Note: the PDK is modified. The flow below ran on IHP SG13G2 with a modified .lib file, in which the cells' delays, pin capacitances and power were randomly rescaled. The results are therefore not those of the original IHP SG13G2. The other PDK files (.lef, .gds, wire RC) are unchanged.

===== src/rtl/bf_ifetch_if.sv =====
// Fetch-stage bundle: instruction-ROM read port, decoder-side opcode handshake and PC redirect.
interface bf_ifetch_if #(
   parameter int A_WIDTH = 12,
   parameter int D_WIDTH = 8
);
   logic               rom_ce;
   logic [A_WIDTH-1:0] rom_a;
   logic [D_WIDTH-1:0] rom_q;
   logic               out_valid;
   logic               out_ready;
   logic [D_WIDTH-1:0] out_insn;
   logic [A_WIDTH-1:0] out_pc;
   logic               redirect;
   logic [A_WIDTH-1:0] redirect_pc;
   logic               halted;

   modport master (
      output rom_ce, rom_a, out_valid, out_insn, out_pc, halted,
      input  rom_q, out_ready, redirect, redirect_pc
   );

   modport slave (
      input  rom_ce, rom_a, out_valid, out_insn, out_pc, halted,
      output rom_q, out_ready, redirect, redirect_pc
   );
endinterface


===== src/rtl/bf_ifetch.sv =====
// Brainfuck fetch: sequential-PC ROM reads into a 2-entry {insn,pc} queue; issue-to-present 2 cycles.
// Backpressure: fetch stalls once queued + in-flight reaches 2; redirect flushes, 0x00 halts fetch.
module bf_ifetch #(
   parameter int A_WIDTH = 12,
   parameter int D_WIDTH = 8
) (
   input logic         clk,
   input logic         rst_n,
   bf_ifetch_if.master bus
);

   typedef struct packed {
      logic [D_WIDTH-1:0] insn;
      logic [A_WIDTH-1:0] pc;
   } ent_t;

   logic [A_WIDTH-1:0] pc_q, pc_d;
   logic [A_WIDTH-1:0] infl_pc_q, infl_pc_d;
   logic               infl_q, infl_d;
   logic               halted_q, halted_d;
   logic [1:0]         count_q, count_d;
   ent_t               ent_q [2];
   ent_t               ent_d [2];

   logic               pop;
   logic               issue;
   logic               ret_ok;
   logic               push;
   logic [1:0]         kept;
   logic [2:0]         occ;

   always_comb begin
      pop    = (count_q != 2'd0) && bus.out_ready;
      occ    = {1'b0, count_q} + {2'b00, infl_q} - {2'b00, pop};
      issue  = rst_n && !halted_q && !bus.redirect && (occ < 3'd2);
      // A response is only meaningful if nothing since its issue has flushed or halted the stream.
      ret_ok = infl_q && !halted_q && !bus.redirect;
      push   = ret_ok && (bus.rom_q != '0);
      kept   = count_q - {1'b0, pop};

      ent_d[0] = pop ? ent_q[1] : ent_q[0];
      ent_d[1] = ent_q[1];
      if (push && (kept == 2'd0)) ent_d[0] = {bus.rom_q, infl_pc_q};
      if (push && (kept != 2'd0)) ent_d[1] = {bus.rom_q, infl_pc_q};

      count_d   = kept + {1'b0, push};
      infl_d    = issue;
      infl_pc_d = issue ? pc_q : infl_pc_q;
      pc_d      = issue ? pc_q + A_WIDTH'(1) : pc_q;
      halted_d  = halted_q || (ret_ok && (bus.rom_q == '0));

      if (bus.redirect) begin
         count_d  = 2'd0;
         pc_d     = bus.redirect_pc;
         halted_d = 1'b0;
      end
   end

   always_ff @(posedge clk or negedge rst_n) begin
      if (!rst_n) begin
         pc_q      <= '0;
         infl_pc_q <= '0;
         infl_q    <= 1'b0;
         halted_q  <= 1'b0;
         count_q   <= 2'd0;
         ent_q[0]  <= '0;
         ent_q[1]  <= '0;
      end else begin
         pc_q      <= pc_d;
         infl_pc_q <= infl_pc_d;
         infl_q    <= infl_d;
         halted_q  <= halted_d;
         count_q   <= count_d;
         ent_q[0]  <= ent_d[0];
         ent_q[1]  <= ent_d[1];
      end
   end

   assign bus.rom_ce    = issue;
   assign bus.rom_a     = pc_q;
   assign bus.out_valid = (count_q != 2'd0);
   assign bus.out_insn  = ent_q[0].insn;
   assign bus.out_pc    = ent_q[0].pc;
   assign bus.halted    = halted_q;

endmodule


===== src/flat_wrapper.sv =====
// flat-port wrapper written by rule: the top's interface ports become plain ports
module bf_ifetch_flat 
#(
   parameter int A_WIDTH = 12,
   parameter int D_WIDTH = 8
)
  (clk, rst_n, bus_rom_ce, bus_rom_a, bus_out_valid, bus_out_insn, bus_out_pc, bus_halted, bus_rom_q, bus_out_ready, bus_redirect, bus_redirect_pc);
  bf_ifetch_if #(.A_WIDTH(A_WIDTH), .D_WIDTH(D_WIDTH)) bus_i ();
  input logic clk;
  input logic rst_n;
  output wire logic [$bits(bus_i.rom_ce)-1:0] bus_rom_ce;
  output wire logic [$bits(bus_i.rom_a)-1:0] bus_rom_a;
  output wire logic [$bits(bus_i.out_valid)-1:0] bus_out_valid;
  output wire logic [$bits(bus_i.out_insn)-1:0] bus_out_insn;
  output wire logic [$bits(bus_i.out_pc)-1:0] bus_out_pc;
  output wire logic [$bits(bus_i.halted)-1:0] bus_halted;
  input wire logic [$bits(bus_i.rom_q)-1:0] bus_rom_q;
  input wire logic [$bits(bus_i.out_ready)-1:0] bus_out_ready;
  input wire logic [$bits(bus_i.redirect)-1:0] bus_redirect;
  input wire logic [$bits(bus_i.redirect_pc)-1:0] bus_redirect_pc;
  assign bus_rom_ce = bus_i.rom_ce;
  assign bus_rom_a = bus_i.rom_a;
  assign bus_out_valid = bus_i.out_valid;
  assign bus_out_insn = bus_i.out_insn;
  assign bus_out_pc = bus_i.out_pc;
  assign bus_halted = bus_i.halted;
  assign bus_i.rom_q = bus_rom_q;
  assign bus_i.out_ready = bus_out_ready;
  assign bus_i.redirect = bus_redirect;
  assign bus_i.redirect_pc = bus_redirect_pc;
  bf_ifetch #(.A_WIDTH(A_WIDTH), .D_WIDTH(D_WIDTH)) u_core (.clk(clk), .rst_n(rst_n), .bus(bus_i));
endmodule

===== config.mk =====
export PLATFORM = ihp-sg13g2
export DESIGN_NAME = bf_ifetch_flat
export DESIGN_NICKNAME = d
export VERILOG_FILES = /design/src/rtl/bf_ifetch_if.sv /design/src/rtl/bf_ifetch.sv /design/src/flat_wrapper.sv
export SDC_FILE = /design/constraint.sdc
export NUM_CORES = 1
export LEC_CHECK = 0
export BUFFER_PORTS_ARGS = -buffer_cell sg13g2_buf_2
export CAP_MARGIN = 20
export CORE_ASPECT_RATIO = 1.2
export CORE_UTILIZATION = 57
export CTS_BUF_LIST = sg13g2_buf_4 sg13g2_buf_8
export DETAILED_ROUTE_END_ITERATION = 6
export LIB_FILES = /design/modified/sg13g2_stdcell_typ_1p20V_25C.lib
export PLACE_DENSITY = 0.83
export SLEW_MARGIN = 5
export SYNTH_ARGS = -nofsm -noshare
export SYNTH_HDL_FRONTEND = slang
export SYNTH_SLANG_ARGS = --single-unit

===== constraint.sdc =====
create_clock -name clk -period 1.2 [get_ports clk]
set_clock_uncertainty 0.1 [all_clocks]
set_input_delay 0.12 -clock clk [delete_from_list [all_inputs] [get_ports clk]]
set_output_delay 0.12 -clock clk [all_outputs]
set_load 0.01 [all_outputs]

===== ihp-sg13g2_excerpts/config.mk =====
# From ihp-sg13g2/config.mk (excerpt)
# A value set with ?= is a default, which the design's own settings replace.
export DONT_USE_CELLS += \
sg13g2_lgcp_1 \
sg13g2_sighold \
sg13g2_slgcp_1 \
sg13g2_dfrbp_2
export CORE_MARGIN ?= 17.5
export PLACE_DENSITY ?= 0.65
export MIN_ROUTING_LAYER    ?= Metal2
export MAX_ROUTING_LAYER    ?= Metal5

===== ihp-sg13g2_excerpts/tech.lef =====
# From ihp-sg13g2/lef/sg13g2_tech.lef (excerpt)
LAYER Metal2
  TYPE ROUTING ;
  DIRECTION VERTICAL ;
  PITCH 0.48 ;
  WIDTH 0.20 ;
END Metal2
LAYER Metal3
  TYPE ROUTING ;
  DIRECTION HORIZONTAL ;
  PITCH 0.42 ;
  WIDTH 0.20 ;
END Metal3
LAYER Metal4
  TYPE ROUTING ;
  DIRECTION VERTICAL ;
  PITCH 0.48 ;
  WIDTH 0.20 ;
END Metal4
LAYER Metal5
  TYPE ROUTING ;
  DIRECTION HORIZONTAL ;
  PITCH 0.42 ;
  WIDTH 0.20 ;
END Metal5
# From ihp-sg13g2/lef/sg13g2_stdcell.lef (excerpt)
SITE CoreSite
  CLASS CORE ;
  SIZE 0.48 BY 3.78 ;
END CoreSite

===== ihp-sg13g2_excerpts/setRC.tcl =====
# From ihp-sg13g2/setRC.tcl (excerpt)
# kohm/um and pF/um, for estimates until the routed wires are extracted.
set_layer_rc -layer Metal2 -resistance 2.53519E-03 -capacitance 1.69121E-04
set_layer_rc -layer Metal3 -resistance 1.54329E-03 -capacitance 1.82832E-04
set_layer_rc -layer Metal4 -resistance 6.31424E-04 -capacitance 1.66454E-04
set_layer_rc -layer Metal5 -resistance 6.84051E-04 -capacitance 8.57431E-05
set_wire_rc -signal -resistance 2.07259E-03 -capacitance 1.73072E-04
set_wire_rc -clock -resistance 2.48603E-03 -capacitance 1.44812E-04

===== ihp-sg13g2_excerpts/modified/cells.lib =====
/* modified .lib (not the original values) */
/* An excerpt, not the whole library; the values are the modified ones that the flow read. It holds,
   for a selection of cell families, the type with the most total area after synthesis of run 1. It
   also covers part of the worst setup path after layout of run 1. Delay tables are given for some
   arcs of that path, cut to the rows and columns near its slews and loads. The other tables are
   samples, cut to their first index points. Other cells, attributes and tables are omitted. */
/* /design/modified/sg13g2_stdcell_typ_1p20V_25C.lib (modified) */
library (sg13g2_stdcell_typ_1p20V_25C) {
  delay_model : table_lookup;
  capacitive_load_unit (1,pf);
  leakage_power_unit : "1pW";
  time_unit : "1ns";
  voltage_unit : "1V";
  input_threshold_pct_fall : 50;
  input_threshold_pct_rise : 50;
  nom_voltage : 1.2;
  output_threshold_pct_fall : 50;
  output_threshold_pct_rise : 50;
  slew_lower_threshold_pct_fall : 20;
  slew_lower_threshold_pct_rise : 20;
  slew_upper_threshold_pct_fall : 80;
  slew_upper_threshold_pct_rise : 80;
  power_lut_template (POWER_7x7ds1) {
    variable_1 : input_transition_time;
    variable_2 : total_output_net_capacitance;
  }
  lu_table_template (TIMING_DELAY_7x7ds1) {
    variable_1 : input_net_transition;
    variable_2 : total_output_net_capacitance;
  }
  power_lut_template (passive_POWER_7x1ds1) {
    variable_1 : input_transition_time;
  }
  cell (sg13g2_a21oi_1) {
    area : 9.072;
    cell_leakage_power : 45.7908;
    pin (Y) {
      direction : "output";
      function : "!((A1*A2)+B1)";
      timing () {
        related_pin : "A1";
        timing_sense : negative_unate;
        timing_type : combinational;
        cell_rise (TIMING_DELAY_7x7ds1) {
          index_1 ("0.0186, 0.0966");
          index_2 ("0.001, 0.0234, 0.039");
          values ( \
            "0.0356518, 0.135814, 0.204239", \
            "0.0552123, 0.160483, 0.22923" \
          );
        }
      }
    }
    pin (A1) {
      direction : "input";
      capacitance : 0.00232072;
      rise_capacitance : 0.00229916;
      fall_capacitance : 0.00234228;
    }
    pin (A2) {
      direction : "input";
      capacitance : 0.00234811;
      rise_capacitance : 0.00238378;
      fall_capacitance : 0.00231243;
    }
    pin (B1) {
      direction : "input";
      capacitance : 0.00221628;
      rise_capacitance : 0.00227058;
      fall_capacitance : 0.002162;
    }
  }
  cell (sg13g2_and3_1) {
    area : 12.7008;
    cell_leakage_power : 67.4645;
    pin (X) {
      direction : "output";
      function : "(A*B*C)";
      timing () {
        related_pin : "B";
        timing_sense : positive_unate;
        timing_type : combinational;
        cell_rise (TIMING_DELAY_7x7ds1) {
          index_1 ("0.0186, 0.0966, 0.174");
          index_2 ("0.001, 0.0234, 0.039");
          values ( \
            "0.120908, 0.212978, 0.266786", \
            "0.158333, 0.251282, 0.305135", \
            "0.186118, 0.281099, 0.335073" \
          );
        }
      }
    }
    pin (A) {
      direction : "input";
      capacitance : 0.00202858;
      rise_capacitance : 0.00202288;
      fall_capacitance : 0.00203426;
    }
    pin (B) {
      direction : "input";
      capacitance : 0.00201153;
      rise_capacitance : 0.00204522;
      fall_capacitance : 0.00197783;
    }
    pin (C) {
      direction : "input";
      capacitance : 0.00201798;
      rise_capacitance : 0.00206129;
      fall_capacitance : 0.00197468;
    }
  }
  cell (sg13g2_buf_1) {
    area : 7.2576;
    cell_leakage_power : 67.2934;
    pin (X) {
      direction : "output";
      function : "A";
      internal_power () {
        related_pin : "A";
        rise_power (POWER_7x7ds1) {
          index_1 ("0.0186, 0.0966, 0.174");
          index_2 ("0.001, 0.0234, 0.039");
          values ( \
            "0.00565728, 0.00606318, 0.00605275", \
            "0.00538862, 0.00572132, 0.00579735", \
            "0.00542623, 0.00567029, 0.00567883" \
          );
        }
      }
    }
    pin (A) {
      direction : "input";
      capacitance : 0.00201442;
      rise_capacitance : 0.00204053;
      fall_capacitance : 0.0019883;
    }
  }
  cell (sg13g2_buf_8) {
    area : 23.5872;
    pin (X) {
      direction : "output";
      function : "A";
      timing () {
        related_pin : "A";
        timing_sense : positive_unate;
        timing_type : combinational;
        cell_rise (TIMING_DELAY_7x7ds1) {
          index_1 ("0.0186, 0.0966, 0.174");
          index_2 ("0.001, 0.1872");
          values ( \
            "0.049166, 0.113266", \
            "0.0824371, 0.147572", \
            "0.104083, 0.170945" \
          );
        }
      }
    }
    pin (A) {
      direction : "input";
      capacitance : 0.00762354;
      rise_capacitance : 0.00775088;
      fall_capacitance : 0.00749622;
    }
  }
  cell (sg13g2_dfrbpq_1) {
    area : 48.9888;
    cell_leakage_power : 224.627;
    pin (Q) {
      direction : "output";
      function : "IQ";
    }
    pin (CLK) {
      direction : "input";
      capacitance : 0.0026312;
      rise_capacitance : 0.00282088;
      fall_capacitance : 0.00240989;
      internal_power () {
        rise_power (passive_POWER_7x1ds1) {
          index_1 ("0.0186, 0.0966, 0.174");
          values ( \
            "0.00916884, 0.00884821, 0.00887013" \
          );
        }
      }
    }
    pin (D) {
      direction : "input";
      capacitance : 0.00134864;
      rise_capacitance : 0.00133905;
      fall_capacitance : 0.00135823;
    }
    pin (RESET_B) {
      direction : "input";
      capacitance : 0.00483233;
      rise_capacitance : 0.00484176;
      fall_capacitance : 0.00482446;
    }
    ff (IQ,IQN) {
      clear : "RESET_B'";
      clocked_on : "CLK";
      next_state : "D";
    }
  }
  cell (sg13g2_dfrbpq_2) {
    area : 50.8032;
    pin (Q) {
      direction : "output";
      function : "IQ";
      timing () {
        related_pin : "CLK";
        timing_sense : non_unate;
        timing_type : rising_edge;
        cell_fall (TIMING_DELAY_7x7ds1) {
          index_1 ("0.0186, 0.0966, 0.174");
          index_2 ("0.001, 0.0468");
          values ( \
            "0.16346, 0.224586", \
            "0.200286, 0.261341", \
            "0.225094, 0.286144" \
          );
        }
      }
    }
    pin (CLK) {
      direction : "input";
      capacitance : 0.00264011;
      rise_capacitance : 0.00283012;
      fall_capacitance : 0.00241842;
    }
    pin (D) {
      direction : "input";
      capacitance : 0.00135212;
      rise_capacitance : 0.00134266;
      fall_capacitance : 0.00136158;
    }
    pin (RESET_B) {
      direction : "input";
      capacitance : 0.00487418;
      rise_capacitance : 0.00488403;
      fall_capacitance : 0.00486599;
    }
    ff (IQ,IQN) {
      clear : "RESET_B'";
      clocked_on : "CLK";
      next_state : "D";
    }
  }
  cell (sg13g2_inv_1) {
    area : 5.4432;
    cell_leakage_power : 49.7725;
    pin (Y) {
      direction : "output";
      function : "!(A)";
      timing () {
        related_pin : "A";
        timing_sense : negative_unate;
        timing_type : combinational;
        cell_rise (TIMING_DELAY_7x7ds1) {
          index_1 ("0.0186, 0.0966, 0.174");
          index_2 ("0.001, 0.0234");
          values ( \
            "0.0133671, 0.055183", \
            "0.0258917, 0.0827964", \
            "0.0321485, 0.10467" \
          );
        }
      }
    }
    pin (A) {
      direction : "input";
      capacitance : 0.0028101;
      rise_capacitance : 0.00286082;
      fall_capacitance : 0.0027594;
    }
  }
  cell (sg13g2_mux2_1) {
    area : 18.144;
    cell_leakage_power : 110.853;
    pin (X) {
      direction : "output";
      function : "(!S*A0)+(S*A1)";
      timing () {
        related_pin : "A0";
        timing_sense : positive_unate;
        timing_type : combinational;
        cell_rise (TIMING_DELAY_7x7ds1) {
          index_1 ("0.0186, 0.0966, 0.174");
          index_2 ("0.001, 0.0234");
          values ( \
            "0.0598771, 0.1134", \
            "0.0867929, 0.140568", \
            "0.105109, 0.159561" \
          );
        }
      }
      internal_power () {
        related_pin : "S";
        rise_power (POWER_7x7ds1) {
          index_1 ("0.0186, 0.0966, 0.174");
          index_2 ("0.001, 0.0234");
          values ( \
            "0.0106198, 0.0110651", \
            "0.010513, 0.0109357", \
            "0.0104764, 0.0108163" \
          );
        }
      }
    }
    pin (A0) {
      direction : "input";
      capacitance : 0.002002;
      rise_capacitance : 0.00203257;
      fall_capacitance : 0.00197142;
    }
    pin (A1) {
      direction : "input";
      capacitance : 0.00207692;
      rise_capacitance : 0.00210737;
      fall_capacitance : 0.00204647;
    }
    pin (S) {
      direction : "input";
      capacitance : 0.00363622;
      rise_capacitance : 0.00366954;
      fall_capacitance : 0.0036029;
    }
  }
  cell (sg13g2_nand2_1) {
    area : 7.2576;
    cell_leakage_power : 31.6858;
    pin (Y) {
      direction : "output";
      function : "!(A*B)";
      timing () {
        related_pin : "B";
        timing_sense : negative_unate;
        timing_type : combinational;
        cell_rise (TIMING_DELAY_7x7ds1) {
          index_1 ("0.0186, 0.0966");
          index_2 ("0.001, 0.0234");
          values ( \
            "0.0293918, 0.100163", \
            "0.0579826, 0.148155" \
          );
        }
      }
    }
    pin (A) {
      direction : "input";
      capacitance : 0.00210673;
      rise_capacitance : 0.00213718;
      fall_capacitance : 0.00207628;
    }
    pin (B) {
      direction : "input";
      capacitance : 0.00217403;
      rise_capacitance : 0.0022601;
      fall_capacitance : 0.00208795;
    }
  }
  cell (sg13g2_nand2b_1) {
    area : 9.072;
    pin (Y) {
      direction : "output";
      function : "!(!A_N*B)";
      timing () {
        related_pin : "A_N";
        timing_sense : positive_unate;
        timing_type : combinational;
        cell_fall (TIMING_DELAY_7x7ds1) {
          index_1 ("0.0186, 0.0966, 0.174");
          index_2 ("0.001, 0.0234");
          values ( \
            "0.0695418, 0.176141", \
            "0.105292, 0.212551", \
            "0.127472, 0.23506" \
          );
        }
      }
    }
    pin (A_N) {
      direction : "input";
      capacitance : 0.00163679;
      rise_capacitance : 0.00165863;
      fall_capacitance : 0.00161495;
    }
    pin (B) {
      direction : "input";
      capacitance : 0.00220852;
      rise_capacitance : 0.00229491;
      fall_capacitance : 0.00212214;
    }
  }
  cell (sg13g2_nor4_1) {
    area : 10.8864;
    cell_leakage_power : 56.8642;
    pin (Y) {
      direction : "output";
      function : "!(A+B+C+D)";
      timing () {
        related_pin : "A";
        timing_sense : negative_unate;
        timing_type : combinational;
        cell_rise (TIMING_DELAY_7x7ds1) {
          index_1 ("0.0186, 0.0966, 0.174");
          index_2 ("0.001, 0.0234");
          values ( \
            "0.126298, 0.417036", \
            "0.153865, 0.445454", \
            "0.172233, 0.4665" \
          );
        }
      }
    }
    pin (A) {
      direction : "input";
      capacitance : 0.00253874;
      rise_capacitance : 0.00250954;
      fall_capacitance : 0.00256793;
    }
    pin (B) {
      direction : "input";
      capacitance : 0.00255255;
      rise_capacitance : 0.00254479;
      fall_capacitance : 0.0025603;
    }
    pin (C) {
      direction : "input";
      capacitance : 0.00252648;
      rise_capacitance : 0.00253824;
      fall_capacitance : 0.00251471;
    }
    pin (D) {
      direction : "input";
      capacitance : 0.0024077;
      rise_capacitance : 0.00248579;
      fall_capacitance : 0.00232962;
    }
  }
  cell (sg13g2_o21ai_1) {
    area : 9.072;
    cell_leakage_power : 55.7216;
    pin (Y) {
      direction : "output";
      function : "!((A1+A2)*B1)";
      timing () {
        related_pin : "A1";
        timing_sense : negative_unate;
        timing_type : combinational;
        cell_rise (TIMING_DELAY_7x7ds1) {
          index_1 ("0.0186, 0.0966, 0.174");
          index_2 ("0.001, 0.0234");
          values ( \
            "0.0487943, 0.163248", \
            "0.0696043, 0.186903", \
            "0.0831353, 0.207148" \
          );
        }
      }
    }
    pin (A1) {
      direction : "input";
      capacitance : 0.00333783;
      rise_capacitance : 0.00342954;
      fall_capacitance : 0.00324613;
    }
    pin (A2) {
      direction : "input";
      capacitance : 0.00330719;
      rise_capacitance : 0.00349226;
      fall_capacitance : 0.00312212;
    }
    pin (B1) {
      direction : "input";
      capacitance : 0.00317753;
      rise_capacitance : 0.00326662;
      fall_capacitance : 0.00308844;
    }
  }
  cell (sg13g2_or2_1) {
    area : 9.072;
    cell_leakage_power : 51.7028;
    pin (X) {
      direction : "output";
      function : "(A+B)";
      timing () {
        related_pin : "A";
        timing_sense : positive_unate;
        timing_type : combinational;
        cell_rise (TIMING_DELAY_7x7ds1) {
          index_1 ("0.0186, 0.0966");
          index_2 ("0.001, 0.0234");
          values ( \
            "0.0535484, 0.116224", \
            "0.0888539, 0.152027" \
          );
        }
      }
    }
    pin (A) {
      direction : "input";
      capacitance : 0.00222187;
      rise_capacitance : 0.00221337;
      fall_capacitance : 0.00223037;
    }
    pin (B) {
      direction : "input";
      capacitance : 0.00206741;
      rise_capacitance : 0.00211406;
      fall_capacitance : 0.00202074;
    }
  }
  cell (sg13g2_xnor2_1) {
    area : 14.5152;
    cell_leakage_power : 83.7498;
    pin (Y) {
      direction : "output";
      function : "!(A^B)";
      timing () {
        related_pin : "A";
        timing_sense : non_unate;
        timing_type : combinational;
        cell_rise (TIMING_DELAY_7x7ds1) {
          index_1 ("0.0186, 0.0966, 0.174");
          index_2 ("0.001, 0.0234, 0.039");
          values ( \
            "0.0407971, 0.139811, 0.20726", \
            "0.0614534, 0.163937, 0.231659", \
            "0.0742854, 0.184775, 0.253082" \
          );
        }
      }
    }
    pin (A) {
      direction : "input";
      capacitance : 0.00528448;
      rise_capacitance : 0.00531568;
      fall_capacitance : 0.00525328;
    }
    pin (B) {
      direction : "input";
      capacitance : 0.00478301;
      rise_capacitance : 0.00480303;
      fall_capacitance : 0.00476299;
    }
  }
}

Results with the modified .lib:
## After elaboration in Yosys (flattened, before gate mapping)

Cells that the tools add are included.

- Register bits: 68
- Input bits: 24
- Output and inout bits: 35
- Word-level logic and storage cells: 41

- Add/sub/neg operators: 5
- $lt $le $gt $ge: 1
- Mux-type cells: 6
- Reductions and logical operators: 20

Operators with widths:

| cell | number |
|---|---|
| 20-bit two-way mux | 2 |
| 12-bit two-way mux | 2 |
| 12-bit by 1-bit adder with 12-bit output, second input constant | 1 |
| 1-bit logical AND | 10 |
| 8-bit zero test | 1 |
| 2-bit nonzero test | 4 |
| 8-bit nonzero test | 1 |
| 2-bit by 1-bit adder with 3-bit output | 1 |
| 3-bit by 2-bit < comparator with 1-bit output, second input constant | 1 |
| 3-bit by 1-bit subtractor with 3-bit output | 1 |
| 2-bit by 1-bit adder with 2-bit output | 1 |
| 1-bit zero test | 2 |
| 2-bit zero test | 1 |
| 2-bit two-way mux | 1 |
| 2-bit by 1-bit subtractor with 2-bit output | 1 |
| 1-bit logical OR | 1 |
| 1-bit two-way mux | 1 |

## Depth between registers and ports, before layout

Gate-level depths: netlist of run 1.

- Word-level depth: 7
- Depth in mapped cells: 6
- Mapped depth without buffers: 5

## Worst setup path before layout of run 1

Ideal clock, no wire load.

- Path kind: reg-to-reg
- Start point: register u_core.halted_q (netlist: u_core.bus.halted)
- End point: register u_core.pc_q[11] (netlist: u_core.bus.rom_a[11])
- Arrival time: 0.855 ns
- Data required time: 0.984 ns
- Slack: 0.129 ns
- Stages on the path, launching flop included: 7
- Path buffers: 1
- Clock period less this slack: 1.071 ns
- Cells stage by stage: dfrbpq_1 > nor2b_2 > nor2b_2 > and3_1 > buf_8 > nand4_1 > nor2b_1

- Word-level cells in the longest chain between the ends: 5

RTL lines:

| what | RTL line | text |
|---|---|---|
| start: declaration | bf_ifetch.sv:20 | `logic halted_q, halted_d;` |
| start signal: assignment | bf_ifetch.sv:72 | `halted_q <= halted_d;` |
| 1-bit zero test | bf_ifetch.sv:35 | `issue = rst_n && !halted_q && !bus.redirect && (occ < 3'd2);` |
| 1-bit logical AND (3 in a row) | bf_ifetch.sv:35 |  |
| 2-bit nonzero test (no line) | n/a |  |
| end signal: assignment | bf_ifetch.sv:69 | `pc_q <= pc_d;` |
| end: declaration | bf_ifetch.sv:17 | `logic [A_WIDTH-1:0] pc_q, pc_d;` |

Every way passes these cells.
A chain may end at the register's enable or synchronous reset.

## Worst setup path in the final report of run 1

- Start point: register u_core.count_q[0]
- End point: output port bus_rom_ce

- Word-level cells in the longest chain between the ends: 5
- Elaborated cells on any way between the ends: 6
- Classes of those cells: add/sub: 2; order compare: 1; reduce/logical: 3

RTL lines:

| what | RTL line | text |
|---|---|---|
| start: declaration | bf_ifetch.sv:21 | `logic [1:0] count_q, count_d;` |
| start signal: assignment | bf_ifetch.sv:73 | `count_q <= count_d;` |
| parallel branches: the longest is 2 deep, another holds 2-bit by 1-bit adder with 3-bit output | n/a |  |
| 3-bit by 1-bit subtractor with 3-bit output * | bf_ifetch.sv:34 | `occ = {1'b0, count_q} + {2'b00, infl_q} - {2'b00, pop};` |
| 3-bit by 2-bit < comparator with 1-bit output * | bf_ifetch.sv:35 |  |
| 1-bit logical AND * | bf_ifetch.sv:35 |  |
| end: declaration | flat_wrapper.sv:11 | `output wire logic [$bits(bus_i.rom_ce)-1:0] bus_rom_ce;` |

Mark *: on every way between the ends.

## The excerpt's cells in the synthesized netlist of run 1

Instances and area:

| cell type | number | total area (um2) |
|---|---|---|
| dfrbpq_1 | 68 | 3,331.2 |
| mux2_1 | 74 | 1,342.7 |
| buf_1 | 26 | 188.7 |
| o21ai_1 | 16 | 145.2 |
| nand2_1 | 16 | 116.1 |
| xnor2_1 | 7 | 101.6 |
| a21oi_1 | 9 | 81.6 |
| nor4_1 | 6 | 65.3 |
| buf_8 | 2 | 47.2 |
| and3_1 | 3 | 38.1 |
| nand2b_1 | 4 | 36.3 |
| inv_1 | 4 | 21.8 |
| or2_1 | 2 | 18.1 |
| types not in the excerpt (14) | 38 | 406.4 |
| total | 275 | 5,940.3 |

## Slew, load and delay along the final worst setup path of run 1

Loads are pin plus wire capacitance. Wire resistance can move a delay away from a plain table lookup.

- Path kind: reg-to-output
- Clock arrival at the launching flip-flop: 0.2663 ns

Arcs:

| cell type | timing arc | transitions | wire delay to the input (ns) | input slew (ns) | fanout | load capacitance (pF) | cell delay (ns) | output arrival (ns) |
|---|---|---|---|---|---|---|---|---|
| dfrbpq_2 | CLK to Q | rise to fall | 0.0000 | 0.0258 | 3 | 0.0090 | 0.1775 | 0.4438 |
| nand2b_1 | A_N to Y | fall to fall | 0.0000 | 0.0272 | 2 | 0.0097 | 0.1148 | 0.5586 |
| nand2_1 | B to Y | fall to rise | 0.0001 | 0.0766 | 3 | 0.0120 | 0.0923 | 0.6510 |
| and3_1 | B to X | rise to rise | 0.0001 | 0.0762 | 2 | 0.0124 | 0.1958 | 0.8469 |
| buf_8 | A to X | rise to rise | 0.0002 | 0.0814 | 2 | 0.0230 | 0.0835 | 0.9306 |
| buf_8 | A to X | rise to rise | 0.0006 | 0.0240 | 1 | 0.0125 | 0.0554 | 0.9866 |

- Arrival time: 0.9868 ns
- Data required time: 0.9800 ns
- Slack: -0.0068 ns

Results with the modified .lib:
==> flow_summary.toml, run 1 <==
[status]
status = "finished, violations left"
violations = "fanout limit, setup timing"

[clock_tree]
cts.sinks = 68
path_clk_slew_ps = 30
cts_tree = "done"
cts_buffers = 17
cts.path.max_buffers = 2
cts_max_level = 4
cts_root_buf = "buf_4"
worstSkewPairLatency_ps = 270

[setup_path]
cp_max_fo = 3
worst_setup_path_end_kind = "primary output"
crit_required_ps = 980
critPathArrivalTime_ps = 990
setup.worst_path.start = "u_core.count_q[0]"
r2r_start = "u_core.count_q[0]"
path_class = "reg -> out"
startpoint_type = "register"

[final_layout]
finalNonFillerCells = 405
fin_nets = 419
diodes = 0
final_core_util_pct = 73.83
drive_gt1_share_pct = 22.72
area_growth_pct = 26.21
fin_area_mm2 = 0.007497

[global_route]
top_usage_layer = "Metal2"
metal4_usage_pct = 0
grt_util_metal3_pct = 11.52
grt_pass1_wl_um = 17560
grt_pass1_vias = 2608
antenna_found_initial = 0
grt_max_degree = 17
grtUsageTotal_pct = 8.471
metal2_usage_pct = 23.63
gr-total-overflow = 0

[min_path]
min_from = "bus_out_ready"
hold_class = "in -> reg"

[floorplan]
die_x_um = 128.2
ios = 59
fp-row-count = 29
die_area_mm2 = 0.01882
nWellTaps = 0
fp.dieH_um = 146.8
core_region_area_mm2 = 0.01016
start_util_pct = 58.50

[synth]
synth_area_mm2 = 0.005940
syn_nets = 299
synth_ff_type = "dfrbpq_1"
synth.most_common_cell = "mux2_1"
synth_top_area_cell = "dfrbpq_1"
synth_top_area_share_pct = 56.08
synth_seq_cells = 68
synth.avg_cell_area_um2 = 21.60
ys_types = 27
ys_top_cells_by_count = "mux2_1 (74), dfrbpq_1 (68), buf_1 (26)"
synth_cells = 275
ys_top_cells_by_area = "dfrbpq_1 (56%), mux2_1 (23%), buf_1 (3.2%)"
synth-seq-area-share_pct = 56.08
yosys_warnings = 1

[power_and_ir_drop]
irDropWorstVdd_v = 0.005016
switching_share_pct = 19.34
internal_power_mw = 4.720
leakagePower_nw = 107.9
p_sw_mw = 1.132
clkPwrFrac_pct = 27.9
comb_power_share_pct = 17.0
power_density_mw_per_mm2 = 780.6
seq_power_share_pct = 55.1

[timing]
fin_ws_ps = -6.792
fin_setup_tns_ps = -6.792
relSlewSlack_pct = 89.73
hold_ws_ps = 54.05
slew_viol_final = 0
rsz0062_at_grt = "yes"
drv_fanout = 1
max_freq_mhz = 828.6
finalCriticalPeriod_ps = 1207
hold_viol = 0
finalCritPeriodShare_pct = 100.6
setup_violations = 1
worst_pin_slew_ps = 257.5

[place]
io_buffers = 58
placed_cells = 346
gp_routability_congestion = 0.5130
dpl.hpwl_um = 7860
placed_area_mm2 = 0.006539

[drt]
viasPerCell = 6.052
wl_um = 11120
firstDrtPassIters = 4
antenna_left = 0
vias = 2451
route.detailed.drc = 0
avgRoutedWirePerCell_um = 27.45
drtIter0Drc = 143

[flow_run]
cap_viol_max_count = 0
## through the flow
step	total power, mW	setup slack [ps]
after floorplan	3.839	128.9
after global placement	4.130	58.30
after detailed placement	4.170	-56.26
after CTS	5.862	0.2661
after global routing	6.093	-72.23
final	5.852	-6.792
## metal layers
layer	routed length (um)	share of wire, %
Metal5	0	0
Metal4	311	2.8
Metal3	4238	38
Metal2	6567	59
## power groups by stage
stage | Sequential (mW) | Combinational [mW] | Clock [mW]
after global routing | 3.27 | 1.08 | 1.74
after floorplan | 3.19 | 0.650 | 0
after CTS | 3.23 | 0.988 | 1.65
after detailed placement | 3.24 | 0.929 | 0
final | 3.23 | 0.993 | 1.63
after global placement | 3.23 | 0.898 | 0
## what timing repair did
item	4_1_cts	5_1_grt
endpoints found under the hold margin	28	0
gates resized for setup	3	8
pin swaps	1	4
gates cloned	0	0
endpoints found under the setup margin	1	35
setup buffers	5	6
hold buffers	22	0
## final cells by class
| class | count | area (um^2) |
|---|---|---|
| Fill cell | 390 | 2658 |
| Clock inverter | 12 | 65.32 |
| Timing Repair Buffer | 133 | 1357 |
| Clock buffer | 17 | 391.9 |
| Sequential cell | 68 | 3335 |
| Multi-Input combinational cell | 171 | 2326 |
| Inverter | 4 | 21.77 |
## cells by family after synthesis
group	after synthesis	synth area share [%]
xor+xnor	11	2.688
mux	74	22.60
buf+inv	36	4.948
flops	68	56.08
compound gates	27	4.276
simple gates	59	9.407
## flip-flops by register name, summed over array words and instances (netlist names)
register,flops
u_core.ent_q,20
u_core.bus.out_pc,12
u_core.bus.rom_a,12
u_core.infl_pc_q,12
u_core.bus.out_insn,8
u_core.count_q,2
u_core.bus.halted,1
u_core.infl_q,1
## layout by cell type (no fill, tap or decap), drive strengths merged
| cell | instances |
|---|---|
| mux2 | 74 |
| dlygate4sd3 | 22 |
| a221oi | 1 |
| nand4 | 5 |
| and3 | 3 |
| nor2b | 7 |
| inv | 16 |
| nand3 | 5 |
| and2 | 3 |
| nand2b | 4 |
| dfrbpq | 68 |
| a21oi | 9 |
| xor2 | 4 |
| buf | 128 |
| nand2 | 16 |
| nand3b | 1 |
| a21o | 1 |
| and4 | 2 |
| nor3 | 1 |
| xnor2 | 7 |
| nor4 | 6 |
| nor2 | 4 |
| o21ai | 16 |
| or2 | 2 |
## worst max-delay path, stage by stage, from the launching register on
cell      delay [ps]
dfrbpq_2         180
nand2b_1         110
nand2_1           90
and3_1           200
buf_8             80
buf_8             60
## worst paths after layout
| path | endpoint | slack [ps] | cells past startpoint |
|---|---|---|---|
| worst max-delay path | bus_rom_ce | -7 | 5 |
| worst min-delay path | u_core.count_q[0] | 50 | 5 |
| worst max register to register | u_core.bus.rom_a[11] | 60 | 6 |
| worst min register to register | u_core.ent_q[2] | 180 | 1 |
| max in group asynchronous | u_core.count_q[0] | 410 | 4 |
| min in group asynchronous | u_core.ent_q[7] | 70 | 2 |
Power figures use the tool's default switching activity.
==> inputs of run 2 (changes only) <==
CORE_UTILIZATION = 62   (was 57)
PLACE_DENSITY = 0.89   (was 0.83)
clock period = 1.5 ns   (was 1.2 ns; I/O delays follow)
Results with the modified .lib:
==> flow_summary.toml, run 2 (synthesis results as in run 1) <==
[status]
status = "finished, violations left"
violations = "fanout limit"

[power_and_ir_drop]
comb_power_share_pct = 16.4
irDropWorstVdd_v = 0.007934
leakagePower_nw = 84.76
seq_power_share_pct = 55.6
p_sw_mw = 0.9099
power_density_mw_per_mm2 = 639.8
switching_share_pct = 19.48
internal_power_mw = 3.761
clkPwrFrac_pct = 28.0

[clock_tree]
cts_max_level = 4
cts_root_buf = "buf_4"
cts.path.max_buffers = 2
cts_tree = "done"
cts_buffers = 17
path_clk_slew_ps = 30
worstSkewPairLatency_ps = 270
cts.sinks = 68

[final_layout]
fin_nets = 402
final_cell_mix = "mux2_1 (74), dfrbpq_1 (66), buf_2 (62)"
mostFrequentLayoutCell = "mux2_1"
diodes = 0
regMostFlops = "u_core.ent_q"
area_growth_pct = 22.91
drive_gt1_share_pct = 22.94
fillCellCount = 294
finalNonFillerCells = 388
final_core_util_pct = 80.56
largest_register_ffs = 20

[flow_run]
cap_viol_max_count = 0

[global_route]
grt_pass1_wl_um = 17070
grt_pass1_vias = 2547
antenna_found_initial = 0
gr-total-overflow = 0
grtUsageTotal_pct = 8.806
grt_max_degree = 17

[floorplan]
nWellTaps = 0
core_region_area_mm2 = 0.009063
fp-row-count = 27
start_util_pct = 65.55
ios = 59
fp.dieH_um = 142.2
die_x_um = 124.4
die_area_mm2 = 0.01769

[drt]
avgRoutedWirePerCell_um = 29.82
viasPerCell = 6.464
drtIter0Drc = 294
wl_metal4_um = 663
wl_metal2_um = 6359
route.detailed.drc = 0
antenna_left = 0
wl_um = 11570
top_layer = "Metal4"
vias = 2508
dr_wl_metal3_um = 4547
firstDrtPassIters = 4

[setup_path]
setup.worst_path.start = "u_core.bus.rom_a[2]"
crit_top_cell = "nand4_1"
startpoint_type = "register"
worst_setup_path_end_kind = "register"
slowest_delay_ps = 340
path_delay_family = "buffers and inverters"
cp_num_buf_inv = 2
ff2ff_path_depth = 7
r2r_start = "u_core.bus.rom_a[2]"
slowest_stage = "dlygate4sd3_1"
critPathArrivalTime_ps = 1540
crit_required_ps = 1550
cp_max_fo = 6
path_class = "reg -> reg"
cp.depth = 7
crit_chain = "nand4_1 > buf_1 > nor3_1 > nand4_1 > xnor2_1 > o21ai_1 > dlygate4sd3_1"

[place]
gp_routability_congestion = 0.5171
dpl.hpwl_um = 7466
placed_cells = 330
io_buffers = 58

[timing]
relSlewSlack_pct = 87.34
worst_pin_slew_ps = 317.5
setup_violations = 0
finalCriticalPeriod_ps = 1485
max_freq_mhz = 673.4
hold_ws_ps = 65.17
finalCritPeriodShare_pct = 99.01
slew_viol_final = 0
fin_setup_tns_ps = 0
hold_viol = 0
drv_fanout = 1

[min_path]
hold_class = "in -> reg"
min_from = "bus_out_ready"
hold_depth = 5
run 2: what timing repair did:
action,4_1_cts,5_1_grt
pin swaps,0,2
setup endpoints to repair,1,10
resized for setup,1,4
hold buffers,21,0
endpoints found under the hold margin,29,0
setup buffers,0,8
run 2: worst min-delay path, delay by kind of cell:
| family | cells | cell delay [ps] |
|---|---|---|
| XOR/XNOR | 1 | 60 |
| AND/OR/NAND/NOR | 2 | 90 |
| AO/OA/AOI/OAI | 1 | 40 |
| buffers and inverters | 1 | 60 |
run 2: power groups by stage:
stage          combinational, mW  clock [mW]  sequential, mW
3_3_place_gp               0.697           0            2.59
4_1_cts                    0.759        1.31            2.59
5_1_grt                    0.830        1.39            2.63
2_1_floorplan              0.520           0            2.55
3_5_place_dp               0.714           0            2.61
6_report                   0.767        1.31            2.60
run 2: layer usage:
layer   track usage, %  up-vias
Metal1               -     1222
Metal2           24.66     1186
Metal3           12.14      100
Metal4          0.2728        0
Metal5               0        -
run 2: worst paths after layout:
path / endpoint / slack [ps]
setup / recovery: u_core.bus.rom_a[10] / 10
hold / removal: u_core.count_q[0] / 70
setup reg to reg: u_core.bus.rom_a[10] / 10
hold reg to reg: u_core.ent_q[19] / 180
max in group asynchronous: u_core.ent_q[9] / 510
min in group asynchronous: u_core.ent_q[12] / 150
run 2: per-stage QoR:
stage               area (um^2)  power, mW  setup slack, ps
global placement           6432      3.290            160.2
detailed placement         6432      3.319            137.3
CTS                        7234      4.661            15.30
floorplan                  5940      3.071            428.9
global route               7301      4.854           -57.57
finish                     7301      4.671            14.91
run 2: cell type report:
type,instances,area (um^2),share of cell area [%]
clock buffer,17,391.9,5.368
clock inverter,12,65.32,0.8946
inverter,4,21.77,0.2982
multi-input combinational,171,2319,31.76
sequential,68,3335,45.68
timing repair buffer,116,1168,16.00
==> inputs of run 3 (changes only) <==
BUFFER_PORTS_ARGS = -buffer_cell sg13g2_buf_4   (was -buffer_cell sg13g2_buf_2)
Results with the modified .lib:
==> flow_summary.toml, run 3 (synthesis results as in run 1) <==
[status]
status = "finished, violations left"
violations = "fanout limit"

[drt]
antenna_left = 0
route.detailed.drc = 0
wl_um = 11250
firstDrtPassIters = 4
drtIter0Drc = 235
avgRoutedWirePerCell_um = 29.29
vias = 2441
viasPerCell = 6.357

[min_path]
hold_depth = 3
holdPathEnd = "u_core.bus.rom_a[4]"
hold_class = "in -> reg"
min_from = "bus_redirect"

[final_layout]
mostFrequentLayoutCell = "mux2_1"
diodes = 0
fin_nets = 398
largest_register_ffs = 20
drive_gt1_share_pct = 22.66
area_growth_pct = 27.95
fillCellCount = 303
final_cell_mix = "mux2_1 (74), dfrbpq_1 (68), buf_4 (60)"
regMostFlops = "u_core.ent_q"
final_core_util_pct = 83.86

[flow_run]
cap_viol_max_count = 0

[global_route]
grt_max_degree = 17
grtUsageTotal_pct = 9.089
grt_pass1_vias = 2457
gr-total-overflow = 0
grt_pass1_wl_um = 17350
antenna_found_initial = 0

[power_and_ir_drop]
total_power_mw = 4.773
clkPwrFrac_pct = 27.3
seq_power_share_pct = 54.6
p_sw_mw = 0.9159
switching_share_pct = 19.19
irDropWorstVdd_v = 0.006872
internal_power_mw = 3.857
comb_power_share_pct = 18.1
power_density_mw_per_mm2 = 628.0
leakagePower_nw = 78.86

[setup_path]
r2r_setup_slack_ps = 80
r2r_start = "u_core.bus.rom_a[0]"
r2r_end = "u_core.bus.rom_a[6]"
path_class = "reg -> reg"
ff2ff_path_depth = 6
cp_max_fo = 8
critPathArrivalTime_ps = 1480
crit_required_ps = 1560
startpoint_type = "register"
worst_setup_path_end_kind = "register"

[clock_tree]
worstSkewPairLatency_ps = 270
path_clk_slew_ps = 30
cts_root_buf = "buf_4"
cts_buffers = 17
cts.path.max_buffers = 2
cts_tree = "done"
cts_max_level = 4
cts.sinks = 68

[floorplan]
fp-row-count = 27
core_region_area_mm2 = 0.009063
die_area_mm2 = 0.01769
fp.dieH_um = 142.2
start_util_pct = 65.55
nWellTaps = 0
die_x_um = 124.4
ios = 59

[timing]
fin_setup_tns_ps = 0
worst_pin_slew_ps = 275.6
drv_fanout = 1
rsz0062_at_grt = "no"
max_freq_mhz = 703.4
finalCriticalPeriod_ps = 1422
relSlewSlack_pct = 89.01
hold_ws_ps = 22.72
finalCritPeriodShare_pct = 94.78
slew_viol_final = 0
setup_violations = 0
hold_viol = 0

[place]
gp_routability_congestion = 0.5144
dpl.hpwl_um = 7996
io_buffers = 58
[run 3: area by class of cell]
class	count	area [um^2]	share of cell area [%]
clock buffer	17	391.9	5.156
clock inverter	12	65.32	0.8594
inverter	4	21.77	0.2865
multi-input combinational	171	2315	30.46
sequential	68	3331	43.83
timing repair buffer	112	1475	19.41
[run 3: worst max-delay path by stage]
stage | startpoint | endpoint | slack, ps | depth (start not counted)
detailed placement | bus_rom_q[6] | u_core.bus.out_insn[2] | 160 | 6
floorplan | u_core.bus.halted | u_core.bus.rom_a[11] | 430 | 6
CTS | u_core.count_q[0] | bus_rom_ce | 20 | 5
finish | u_core.bus.rom_a[0] | u_core.bus.rom_a[6] | 80 | 6
global route | bus_rom_q[6] | u_core.ent_q[19] | 3 | 7
global placement | bus_rom_q[6] | u_core.bus.out_insn[3] | 170 | 6
[run 3: power groups by stage]
stage | combinational (mW) | sequential, mW | clock [mW]
final | 0.865 | 2.61 | 1.30
after floorplan | 0.520 | 2.55 | 0
after global routing | 0.930 | 2.64 | 1.40
after CTS | 0.865 | 2.61 | 1.31
after detailed placement | 0.818 | 2.62 | 0
after global placement | 0.792 | 2.61 | 0
[run 3: layer usage]
metal	part of all wire [%]	up-vias	wire length [um]	GRT usage, %
Metal5	0	-	0	0
Metal2	56	1128	6250	25.50
Metal4	4.8	0	538	0.1091
Metal3	40	98	4456	12.61
Metal1	-	1215	-	-
[run 3: through the flow]
step	setup slack, ps	cell area [um^2]	instances
final	78.31	7601	384
after detailed placement	164.9	6722	328
after global routing	3.276	7601	384
after CTS	20.14	7555	380
after floorplan	428.9	5940	275
after global placement	173.7	6722	328
[run 3: worst max-delay path, cell delays in order (launching register included)]
cell and delay (ps):
dfrbpq_1 260, and4_1 300, nand3_1 130, a21oi_1 80
xnor2_1 80, o21ai_1 40, dlygate4sd3_1 320
[run 3: timing repair]
action	4_1_cts	5_1_grt
hold endpoints to repair	29	0
resized for setup	0	1
setup buffers	0	4
setup endpoints to repair	0	17
hold buffers	23	0
